**src/rtl/gb_host_seq_if.sv**
```systemverilog
// Command/response stream plus single-beat ghostbus port of the host sequencer.
// master = the sequencer; slave = host command source together with the bus responder.
interface gb_host_seq_if #(
  parameter int AW   = 24,
  parameter int DW   = 32,
  parameter int TO_W = 16
);
  logic            cmd_valid;
  logic            cmd_ready;
  logic [1:0]      cmd_op;
  logic [AW-1:0]   cmd_addr;
  logic [DW-1:0]   cmd_data;
  logic [DW-1:0]   cmd_mask;
  logic [TO_W-1:0] cmd_timeout;

  logic            rsp_valid;
  logic            rsp_ready;
  logic [DW-1:0]   rsp_data;
  logic [1:0]      rsp_status;

  logic [AW-1:0]   gb_addr;
  logic [DW-1:0]   gb_wdata;
  logic            gb_wen;
  logic            gb_rstb;
  logic [DW-1:0]   gb_rdata;

  modport master (
    input  cmd_valid, cmd_op, cmd_addr, cmd_data, cmd_mask, cmd_timeout,
    input  rsp_ready, gb_rdata,
    output cmd_ready, rsp_valid, rsp_data, rsp_status,
    output gb_addr, gb_wdata, gb_wen, gb_rstb
  );

  modport slave (
    output cmd_valid, cmd_op, cmd_addr, cmd_data, cmd_mask, cmd_timeout,
    output rsp_ready, gb_rdata,
    input  cmd_ready, rsp_valid, rsp_data, rsp_status,
    input  gb_addr, gb_wdata, gb_wen, gb_rstb
  );
endinterface

```
**src/rtl/gb_host_seq.sv**
```systemverilog
// Ghostbus initiator: one command in, single-beat write/read/poll/rmw on the bus, one response out.
// Strobes and handshakes decode from the state register, so an async reset drops them at once.
module gb_host_seq #(
  parameter int AW         = 24,
  parameter int DW         = 32,
  parameter int RD_LATENCY = 1,
  parameter int TO_W       = 16
) (
  input  logic         gb_clk,
  input  logic         gb_rst,
  gb_host_seq_if.master bus,
  output logic         busy
);

  localparam int LW = $clog2(RD_LATENCY + 1);
  localparam logic [LW-1:0] LAT_INIT = LW'(RD_LATENCY);

  localparam logic [1:0] OP_WRITE = 2'b00;
  localparam logic [1:0] OP_READ  = 2'b01;
  localparam logic [1:0] OP_POLL  = 2'b10;
  localparam logic [1:0] OP_RMW   = 2'b11;

  localparam logic [1:0] ST_OK      = 2'b00;
  localparam logic [1:0] ST_TIMEOUT = 2'b01;

  typedef enum logic [2:0] {
    IDLE, WRITE, RD_ISSUE, RD_WAIT, EVAL, RMW_WR, RESP
  } state_t;

  state_t state, state_d;

  logic [1:0]      op_q;
  logic [DW-1:0]   data_q;
  logic [DW-1:0]   mask_q;
  logic [TO_W-1:0] to_q;
  logic [TO_W-1:0] attempts;
  logic [LW-1:0]   lat_cnt;
  logic [DW-1:0]   rd_q;
  logic [DW-1:0]   wr_q;
  logic            poll_hit;
  logic            poll_out;
  logic            lat_done;

  assign wr_q     = (rd_q & ~mask_q) | (data_q & mask_q);
  assign poll_hit = ((rd_q ^ data_q) & mask_q) == '0;
  assign poll_out = (attempts == to_q);
  assign lat_done = (lat_cnt == LW'(1));

  always_ff @(posedge gb_clk or posedge gb_rst) begin
    if (gb_rst) state <= IDLE;
    else        state <= state_d;
  end

  always_comb begin
    state_d       = state;
    bus.cmd_ready = 1'b0;
    bus.rsp_valid = 1'b0;
    bus.gb_wen    = 1'b0;
    bus.gb_rstb   = 1'b0;
    busy          = 1'b1;
    case (state)
      IDLE: begin
        bus.cmd_ready = 1'b1;
        busy          = 1'b0;
        if (bus.cmd_valid)
          state_d = (bus.cmd_op == OP_WRITE) ? WRITE : RD_ISSUE;
      end
      WRITE: begin
        bus.gb_wen = 1'b1;
        state_d    = RESP;
      end
      RD_ISSUE: begin
        bus.gb_rstb = 1'b1;
        state_d     = RD_WAIT;
      end
      RD_WAIT: begin
        if (lat_done) state_d = EVAL;
      end
      EVAL: begin
        case (op_q)
          OP_POLL: state_d = (poll_hit || poll_out) ? RESP : RD_ISSUE;
          OP_RMW:  state_d = RMW_WR;
          default: state_d = RESP;
        endcase
      end
      RMW_WR: begin
        bus.gb_wen = 1'b1;
        state_d    = RESP;
      end
      RESP: begin
        bus.rsp_valid = 1'b1;
        if (bus.rsp_ready) state_d = IDLE;
      end
      default: state_d = IDLE;
    endcase
  end

  // Response fields are settled before RESP is entered and left alone while in RESP.
  always_ff @(posedge gb_clk or posedge gb_rst) begin
    if (gb_rst) begin
      op_q           <= OP_WRITE;
      data_q         <= '0;
      mask_q         <= '0;
      to_q           <= '0;
      attempts       <= '0;
      lat_cnt        <= '0;
      rd_q           <= '0;
      bus.gb_addr    <= '0;
      bus.gb_wdata   <= '0;
      bus.rsp_data   <= '0;
      bus.rsp_status <= ST_OK;
    end else begin
      case (state)
        IDLE: begin
          if (bus.cmd_valid) begin
            op_q        <= bus.cmd_op;
            data_q      <= bus.cmd_data;
            mask_q      <= bus.cmd_mask;
            to_q        <= bus.cmd_timeout;
            attempts    <= '0;
            bus.gb_addr <= bus.cmd_addr;
            if (bus.cmd_op == OP_WRITE) bus.gb_wdata <= bus.cmd_data;
          end
        end
        WRITE: begin
          bus.rsp_data   <= data_q;
          bus.rsp_status <= ST_OK;
        end
        RD_ISSUE: lat_cnt <= LAT_INIT;
        RD_WAIT: begin
          // Responder decodes gb_addr combinationally, so gb_addr is untouched here.
          if (lat_done) rd_q    <= bus.gb_rdata;
          else          lat_cnt <= lat_cnt - LW'(1);
        end
        EVAL: begin
          case (op_q)
            OP_READ: begin
              bus.rsp_data   <= rd_q;
              bus.rsp_status <= ST_OK;
            end
            OP_POLL: begin
              if (poll_hit) begin
                bus.rsp_data   <= rd_q;
                bus.rsp_status <= ST_OK;
              end else if (poll_out) begin
                bus.rsp_data   <= rd_q;
                bus.rsp_status <= ST_TIMEOUT;
              end else begin
                attempts <= attempts + TO_W'(1);
              end
            end
            OP_RMW:  bus.gb_wdata <= wr_q;
            default: ;
          endcase
        end
        RMW_WR: begin
          bus.rsp_data   <= bus.gb_wdata;
          bus.rsp_status <= ST_OK;
        end
        default: ;
      endcase
    end
  end

endmodule

```
**src/flat_wrapper.sv**
```systemverilog
// flat-port wrapper written by rule: the top's interface ports become plain ports
module gb_host_seq_flat 
#(
  parameter int AW         = 24,
  parameter int DW         = 32,
  parameter int RD_LATENCY = 1,
  parameter int TO_W       = 16
)
  (gb_clk, gb_rst, busy, bus_cmd_valid, bus_cmd_op, bus_cmd_addr, bus_cmd_data, bus_cmd_mask, bus_cmd_timeout, bus_rsp_ready, bus_gb_rdata, bus_cmd_ready, bus_rsp_valid, bus_rsp_data, bus_rsp_status, bus_gb_addr, bus_gb_wdata, bus_gb_wen, bus_gb_rstb);
  gb_host_seq_if #(.AW(AW), .DW(DW), .TO_W(TO_W)) bus_i ();
  input  logic gb_clk;
  input  logic gb_rst;
  output logic busy;
  input wire logic [$bits(bus_i.cmd_valid)-1:0] bus_cmd_valid;
  input wire logic [$bits(bus_i.cmd_op)-1:0] bus_cmd_op;
  input wire logic [$bits(bus_i.cmd_addr)-1:0] bus_cmd_addr;
  input wire logic [$bits(bus_i.cmd_data)-1:0] bus_cmd_data;
  input wire logic [$bits(bus_i.cmd_mask)-1:0] bus_cmd_mask;
  input wire logic [$bits(bus_i.cmd_timeout)-1:0] bus_cmd_timeout;
  input wire logic [$bits(bus_i.rsp_ready)-1:0] bus_rsp_ready;
  input wire logic [$bits(bus_i.gb_rdata)-1:0] bus_gb_rdata;
  output wire logic [$bits(bus_i.cmd_ready)-1:0] bus_cmd_ready;
  output wire logic [$bits(bus_i.rsp_valid)-1:0] bus_rsp_valid;
  output wire logic [$bits(bus_i.rsp_data)-1:0] bus_rsp_data;
  output wire logic [$bits(bus_i.rsp_status)-1:0] bus_rsp_status;
  output wire logic [$bits(bus_i.gb_addr)-1:0] bus_gb_addr;
  output wire logic [$bits(bus_i.gb_wdata)-1:0] bus_gb_wdata;
  output wire logic [$bits(bus_i.gb_wen)-1:0] bus_gb_wen;
  output wire logic [$bits(bus_i.gb_rstb)-1:0] bus_gb_rstb;
  assign bus_i.cmd_valid = bus_cmd_valid;
  assign bus_i.cmd_op = bus_cmd_op;
  assign bus_i.cmd_addr = bus_cmd_addr;
  assign bus_i.cmd_data = bus_cmd_data;
  assign bus_i.cmd_mask = bus_cmd_mask;
  assign bus_i.cmd_timeout = bus_cmd_timeout;
  assign bus_i.rsp_ready = bus_rsp_ready;
  assign bus_i.gb_rdata = bus_gb_rdata;
  assign bus_cmd_ready = bus_i.cmd_ready;
  assign bus_rsp_valid = bus_i.rsp_valid;
  assign bus_rsp_data = bus_i.rsp_data;
  assign bus_rsp_status = bus_i.rsp_status;
  assign bus_gb_addr = bus_i.gb_addr;
  assign bus_gb_wdata = bus_i.gb_wdata;
  assign bus_gb_wen = bus_i.gb_wen;
  assign bus_gb_rstb = bus_i.gb_rstb;
  gb_host_seq #(.AW(AW), .DW(DW), .RD_LATENCY(RD_LATENCY), .TO_W(TO_W)) u_core (.gb_clk(gb_clk), .gb_rst(gb_rst), .bus(bus_i), .busy(busy));
endmodule
```
**config.mk**
```make
export PLATFORM = asap7
export DESIGN_NAME = gb_host_seq_flat
export DESIGN_NICKNAME = d
export VERILOG_FILES = /design/src/rtl/gb_host_seq_if.sv /design/src/rtl/gb_host_seq.sv /design/src/flat_wrapper.sv
export SDC_FILE = /design/constraint.sdc
export NUM_CORES = 1
export LEC_CHECK = 0
export BUFFER_PORTS_ARGS = -buffer_cell BUFx2_ASAP7_75t_R
export CORE_AREA = 1 1 19 19.2
export CORNER = TC
export CTS_CLUSTER_DIAMETER = 8
export DETAILED_ROUTE_END_ITERATION = 8
export DIE_AREA = 0 0 20 20.2
export GPL_TIMING_DRIVEN = 0
export PLACE_DENSITY = 0.89
export SLEW_MARGIN = 20
export SYNTH_ARGS = -nofsm -noshare
export SYNTH_HDL_FRONTEND = slang
export SYNTH_SLANG_ARGS = --single-unit
```
**constraint.sdc**
```tcl
# times in ps, capacitances in fF
create_clock -name gb_clk -period 820 [get_ports gb_clk]
set_clock_uncertainty 10 [all_clocks]
set_input_delay 82 -clock gb_clk [delete_from_list [all_inputs] [get_ports gb_clk]]
set_output_delay 82 -clock gb_clk [all_outputs]
set_load 5 [all_outputs]
```
# After elaboration in Yosys (flattened, before gate mapping)
# Index checks and enable logic that the tools add are counted.
dict set report totals {
  reg_bits 224
  latch_bits 0
  ram_bits 0
  mem_bits_ro 0
  input_bits 142
  out_inout_bits 95
  wordCells 87
  memories 0
}
dict set report op_classes {
  n_addsub 2
  n_mul 0
  div 0
  order_cmp 0
  n_eq_ne 20
  n_shift 0
  n_mux 31
  bitwise_logic 6
  n_reduce_logical 16
}
# operator n
set ops {}
lappend ops {{32-bit 2-to-1 mux} 5}
lappend ops {{32-bit case mux with 2 select lines} 2}
lappend ops {{32-bit AND} 3}
lappend ops {{32-bit case mux with 3 select lines} 1}
lappend ops {{16-bit 2-to-1 mux} 4}
lappend ops {{32-bit logical NOT} 1}
lappend ops {{32-bit inverter} 1}
lappend ops {{32-bit bitwise OR} 1}
lappend ops {{16-bit case mux with 2 select lines} 1}
lappend ops {{32-bit XOR} 1}
lappend ops {{3-bit case mux with 6 select lines} 1}
lappend ops {{16-bit by 1-bit adder with 16-bit output, second input constant} 1}
lappend ops {{16-bit equality test} 1}
lappend ops {{3-bit 2-to-1 mux} 4}
lappend ops {{3-bit equality test, second input constant} 3}
lappend ops {{3-bit AND reduction} 3}
lappend ops {{2-bit by 1-bit != test with 1-bit output, second input constant} 4}
lappend ops {{2-bit != test, second input constant} 4}
lappend ops {{2-bit case mux with 2 select lines} 2}
lappend ops {{3-bit by 2-bit equality test with 1-bit output, second input constant} 2}
lappend ops {{1-bit 2-to-1 mux} 6}
lappend ops {{2-bit 2-to-1 mux} 3}
lappend ops {{3-bit case mux with 2 select lines} 1}
lappend ops {{2-bit nonzero test} 3}
lappend ops {{other kinds (15)} 17}

# Longest topological paths before layout
dict set report depth {
  ltp_word 7
  depth_mapped 12
  mapped_depth_nobuf 8
}

# Least setup slack after synthesis
# OpenSTA, ideal clock, no wires.
dict set report synth_path {
  path_kind {register to register}
  start {reg u_core.attempts[6]}
  end {reg, netlist name u_core.bus.rsp_data[0]}
  setup_time_ps 23.5
  arrival_ps 324.9
  required_ps 786.5
  slack_ps 461.6
  path_stages_with_launch 10
  n_path_buf 2
  synth_period_minus_slack_ps 358.4
  cell_sequence {DFFASRHQNx1 > XOR2x2 > OR4x1 > OR5x1 > OAI21x1 > OA21x2 > BUFx6f > OAI21x1 > BUFx6f > AOI21x1}
}
dict set report synth_via {
  elab_chain_cells 3
}
# element line
set synth_lines {}
lappend synth_lines {{from (decl)} gb_host_seq.sv:36} ;# logic [TO_W-1:0] attempts;
lappend synth_lines {{from (signal assigned)} gb_host_seq.sv:149} ;# attempts <= attempts + TO_W'(1);
lappend synth_lines {{16-bit equality test} gb_host_seq.sv:46} ;# assign poll_out = (attempts == to_q);
lappend synth_lines {{4-bit by 2-bit != test with 1-bit output (no line)} n/a}
lappend synth_lines {{3-bit AND reduction (no line)} n/a}
# No other way between the ends.
# A chain may end at the register's enable or synchronous reset.

# Final worst setup path
dict set report layout_path {
  start {reg u_core.state[2]}
  end {out bus_cmd_ready}
}
dict set report layout_via {
  elab_chain_cells 2
}
# element line
set layout_lines {}
lappend layout_lines {{from (decl)} gb_host_seq.sv:30} ;# state_t state, state_d;
lappend layout_lines {{from (signal assigned)} gb_host_seq.sv:51} ;# else state <= state_d;
lappend layout_lines {{3-bit logical NOT} gb_host_seq.sv:61} ;# case (state)
lappend layout_lines {{1-bit 2-to-1 mux} gb_host_seq.sv:61}
lappend layout_lines {{to (decl)} flat_wrapper.sv:22} ;# output wire logic [$bits(bus_i.cmd_ready)-1:0] bus_cmd_ready;
# No other way between the ends.

==> results.txt <==
The flow ran to the end, and the final reports show no timing, DRC or antenna violations. The first global-routing pass estimated around 7400 µm of wire. The total placed instance area came out at ~220 µm².

The max-slew violation total from the final report came out at 0. Synthesis instantiated 36 different standard cells from the library. At the pin with the least slew margin, the transition time is approximately 120 ps.

The setup slack at placement is 430 ps. The placer's final routability congestion estimate came out at ~0.61. The pin count of the biggest net entering global routing came out at 50. The core region is roughly 320 µm². The total count of hold-check failures in the final report came out at 0. The biggest fanout along the worst timing path came out at 10.

For this run, the detailed router's first-pass iteration total came to 4. Setup repair after global routing left no endpoint under its margin. The maximum single-stage delay on the critical path is 55 ps.

The cell internal power dissipation is 1.31 mW. The die is a little over 20 µm tall. The area added between synthesis and finish is 26.6%. CTS placed an instance of BUFx4 at the clock tree root. In the synthesized netlist the dominant register cell turns out to be DFFASRHQNx1. Summed over all cells, the static leakage comes to about 170 nW.

Sequential cells account for 32.2% of the total power. The worst setup path is launched from a flip-flop. The finished cells cover approximately 230 µm². The path class of the tightest hold or removal check is in2async.

Cells with a size suffix above 1 make up between 40 and 50% of the layout. The count of input and output buffers came out at between 200 and 250. The non-filler instance count after layout came out at around 2,100. After synthesis, the mean cell area works out to between 0.1 and 0.15 µm². The switching part of the total came out at about 40%. The filler cell count in the final layout is ~1,500. The cell count after placement is roughly 1,900.

The number of DRC markers in iteration 0 is 381. After legalization and detailed placement, the total HPWL measured around 3600 µm. The post-detailed-route DRC marker count came out at 0.

The synthesized design contains about 220 register bits. During I/O placement, the number of pins put on the boundary was between 200 and 250. The proportion of netlist area held by the largest area contributor is 45.9%. The wire length reported by the detailed router came out at ~4900 µm.

Traced cell by cell, the critical path runs through BUFx2, INVx2, OR2x2, BUFx6f, INVx3, BUFx2, BUFx2, BUFx2. The dominant cell by count in the synthesized netlist is DFFASRHQNx1. After clock tree synthesis, the clock-pin slew on the worst setup and hold paths is 16 ps. The critical path is of the reg2out type. In this run the deepest clock path goes through 3 buffers.

The number of violations of the max-capacitance limit came out at 0. The number of buffers added by the clock tree synthesis step came out at 27. The arrival time of data at the critical path endpoint came out at about 400 ps.

The post-route clock period utilization came out at about three fifths. The worst pin sits at a relative slew slack of between 60 and 70%. The count of yosys warnings during synthesis came out at 1. Ranked by instance count, the synthesized netlist is headed by 223 x DFFASRHQNx1, 210 x OA21x2, 200 x INVx1, 161 x NAND2x1, 120 x AO21x1. Power spread over the standard cell area amounts to between 9000 and 10,000 mW/mm². The vias per cell came out at around 7.3. The maximum achievable frequency is 2060 MHz. The via count of the first global-routing pass was roughly 14,000. The total overflow left after global routing is 0.

The final antenna diode count came out at 0. The count of nets left with antenna violations after detail routing is 0. The net count of the finished layout is around 2,100.

After synthesis, flip-flops and latches occupy a little under half of the total area. In the post-synthesis netlist, the biggest area contributors are DFFASRHQNx1 46%, OA21x2 12%, NAND2x1 7.7%. The average detailed-routed wire length per instance came out at around 2.3 µm. The total chip power came out at around 2.2 mW. The share of total power dissipated in combinational logic is between 50% and 60%.

The detailed-route via count is 15,300. The die covers 404 µm². The worst setup path is captured at an output port. The die width came out at approximately 20 µm. Once routing completed, OpenROAD measured the worst setup slack at approximately 330 ps. The clock latency at the later pin of the worst-skew pair is about 100 ps. The cell area after synthesis came out at roughly 180 µm². The number of clock sinks seen by CTS came out at roughly 220. The fraction of synthesis flops using an asynchronous set or reset pin came out at between 90% and 100%.

The H-tree depth came out at 1. The initial standard-cell utilization of the core came out at 56.7%. The number of cells on the worst reg-to-reg path is 9.

The biggest area contributor in the post-synthesis netlist is DFFASRHQNx1. The proportion of power drawn by the clock network is a little under an eighth. The worst path required time is ~730 ps. The slowest stage of the critical path is the DFFASRHQNx1 cell.

The analysis attributes to net switching a power of roughly 900 µW. The synthesized instance count is ~1,300. The kind of cell with the highest combined delay on the critical path is buffers and inverters. Together, buffers and inverters on the worst path number 7. The cell that appears most often on the critical path is BUFx2. The share of the core filled with cells in the final layout came out at 71.8%.

For this run, the total global-route usage over all layers was measured as between 10 and 15%. The final-report setup violation count came out at 0. The total stage count of the critical path is 8. The floorplan has 67 rows. The peak ir drop on the vdd network came out at 3.00 mV. TritonCTS built the clock tree.

The final critical path time including I/O delays and setup is 487 ps.
==> cells in the final DEF (no fill, tap or decap), drive strengths merged <==
cell type / n
AOI21: 32
BUF: 505
AND4: 10
INV: 204
OA22: 7
NOR2: 10
AO21: 120
AND5: 1
XNOR2: 12
DFFASRHQN: 223
AND3: 11
AO221: 9
OR3: 8
TIELO: 1
AOI211: 3
OA33: 2
OA21: 210
TIEHI: 223
XOR2: 34
OA211: 101
OR4: 9
OR2: 10
OAI21: 4
OAI22: 7
NAND2: 161
OR5: 3
AOI22: 10
AO22: 11
AND2: 13
==> path summary, 6_finish.rpt <==
kind	from	end	slack (ps)
setup / recovery	u_core.state[2]$_DFFE_PP0P_	bus_cmd_ready	333
hold / removal	gb_rst	u_core.bus.gb_addr[11]$_DFFE_PP0P_	5
setup reg to reg	u_core.attempts[6]$_DFFE_PP0P_	u_core.bus.rsp_data[5]$_DFFE_PP0P_	426
hold reg to reg	u_core.bus.rsp_data[12]$_DFFE_PP0P_	u_core.bus.rsp_data[12]$_DFFE_PP0P_	47
max in group asynchronous	gb_rst	u_core.rd_q[19]$_DFFE_PP0P_	641
min in group gb_clk	bus_cmd_addr[0]	u_core.bus.gb_addr[0]$_DFFE_PP0P_	12
==> registers in the layout, summed over array words and instances, names as in the netlist <==
name / cells
u_core.bus.gb_addr: 24
u_core.op_q: 2
u_core.rd_q: 32
u_core.bus.rsp_data: 32
u_core.to_q: 16
u_core.data_q: 32
u_core.state: 3
u_core.bus.gb_wdata: 32
u_core.bus.rsp_status: 1
u_core.mask_q: 32
u_core.lat_cnt: 1
u_core.attempts: 16
==> power by group through the flow <==
| stage | logic [mW] | registers (mW) | clock network [mW] |
|---|---|---|---|
| detailed placement | 1.22 | 0.714 | 0 |
| finish | 1.25 | 0.710 | 0.252 |
| CTS | 1.23 | 0.707 | 0.250 |
| floorplan | 1.01 | 0.693 | 0 |
| global placement | 1.20 | 0.716 | 0 |
| global route | 1.29 | 0.718 | 0.261 |
==> per-layer routing <==
metal  wire length, µm  GRT usage (%)  vias to the layer above  share of wire, %
M7                   0              0                        -                 0
M6                   0              0                        0                 0
M5                 193           3.22                        0               4.0
M4                 804           4.20                      190                16
M3                2500           31.5                     1475                51
M2                1380           30.5                     8170                28
M1                   -              -                     5436                 -
==> worst reg2reg max path: stages (launching register included) <==
cell         delay (ps)
DFFASRHQNx1          83
XOR2x2               41
OR4x1                38
OR5x1                47
OAI21x1              22
OA21x2               26
BUFx6f               21
OAI21x1              30
BUFx6f               37
AOI21x1              17
==> metrics by stage <==
step	hold slack, ps	TNS (ps)
final	4.56	0
after global routing	0.831	0
after CTS	0.0610	0
after detailed placement	48.4	0
after global placement	48.0	-8680
after floorplan	46.0	0
==> repair_timing <==
item | CTS | global route
setup buffers | 0 | 0
hold buffers | 135 | 4
endpoints found under the hold margin | 167 | 4
endpoints found under the setup margin | 0 | 0
resized for setup | 0 | 0
==> logic make-up (layout without fill, tap and decap cells) <==
logic type / Yosys count / in the layout / share of synthesized area [%]
AOI/OAI and AO/OA: 516 / 516 / 29.9
buffers and inverters: 289 / 709 / 8.64
and+or+nand+nor: 236 / 236 / 11.4
DFF: 223 / 223 / 45.9
xor gates and xnor gates: 46 / 46 / 4.02
other: 2 / 224 / 0.0475
==> final cells by class <==
| class | count | area, µm² | area share, % |
|---|---|---|---|
| Clock inverter | 2 | 0.160 | 0.0688 |
| Sequential cell | 223 | 84.5 | 36.3 |
| Timing Repair Buffer | 378 | 29.0 | 12.5 |
| Tie cell | 224 | 9.80 | 4.21 |
| Tap cell | 134 | 3.91 | 1.68 |
| Buffer | 87 | 7.01 | 3.01 |
| Multi-Input combinational cell | 798 | 83.5 | 35.8 |
| Clock buffer | 40 | 6.09 | 2.62 |
| Inverter | 202 | 8.92 | 3.83 |
(Power assumes the default switching activity.)
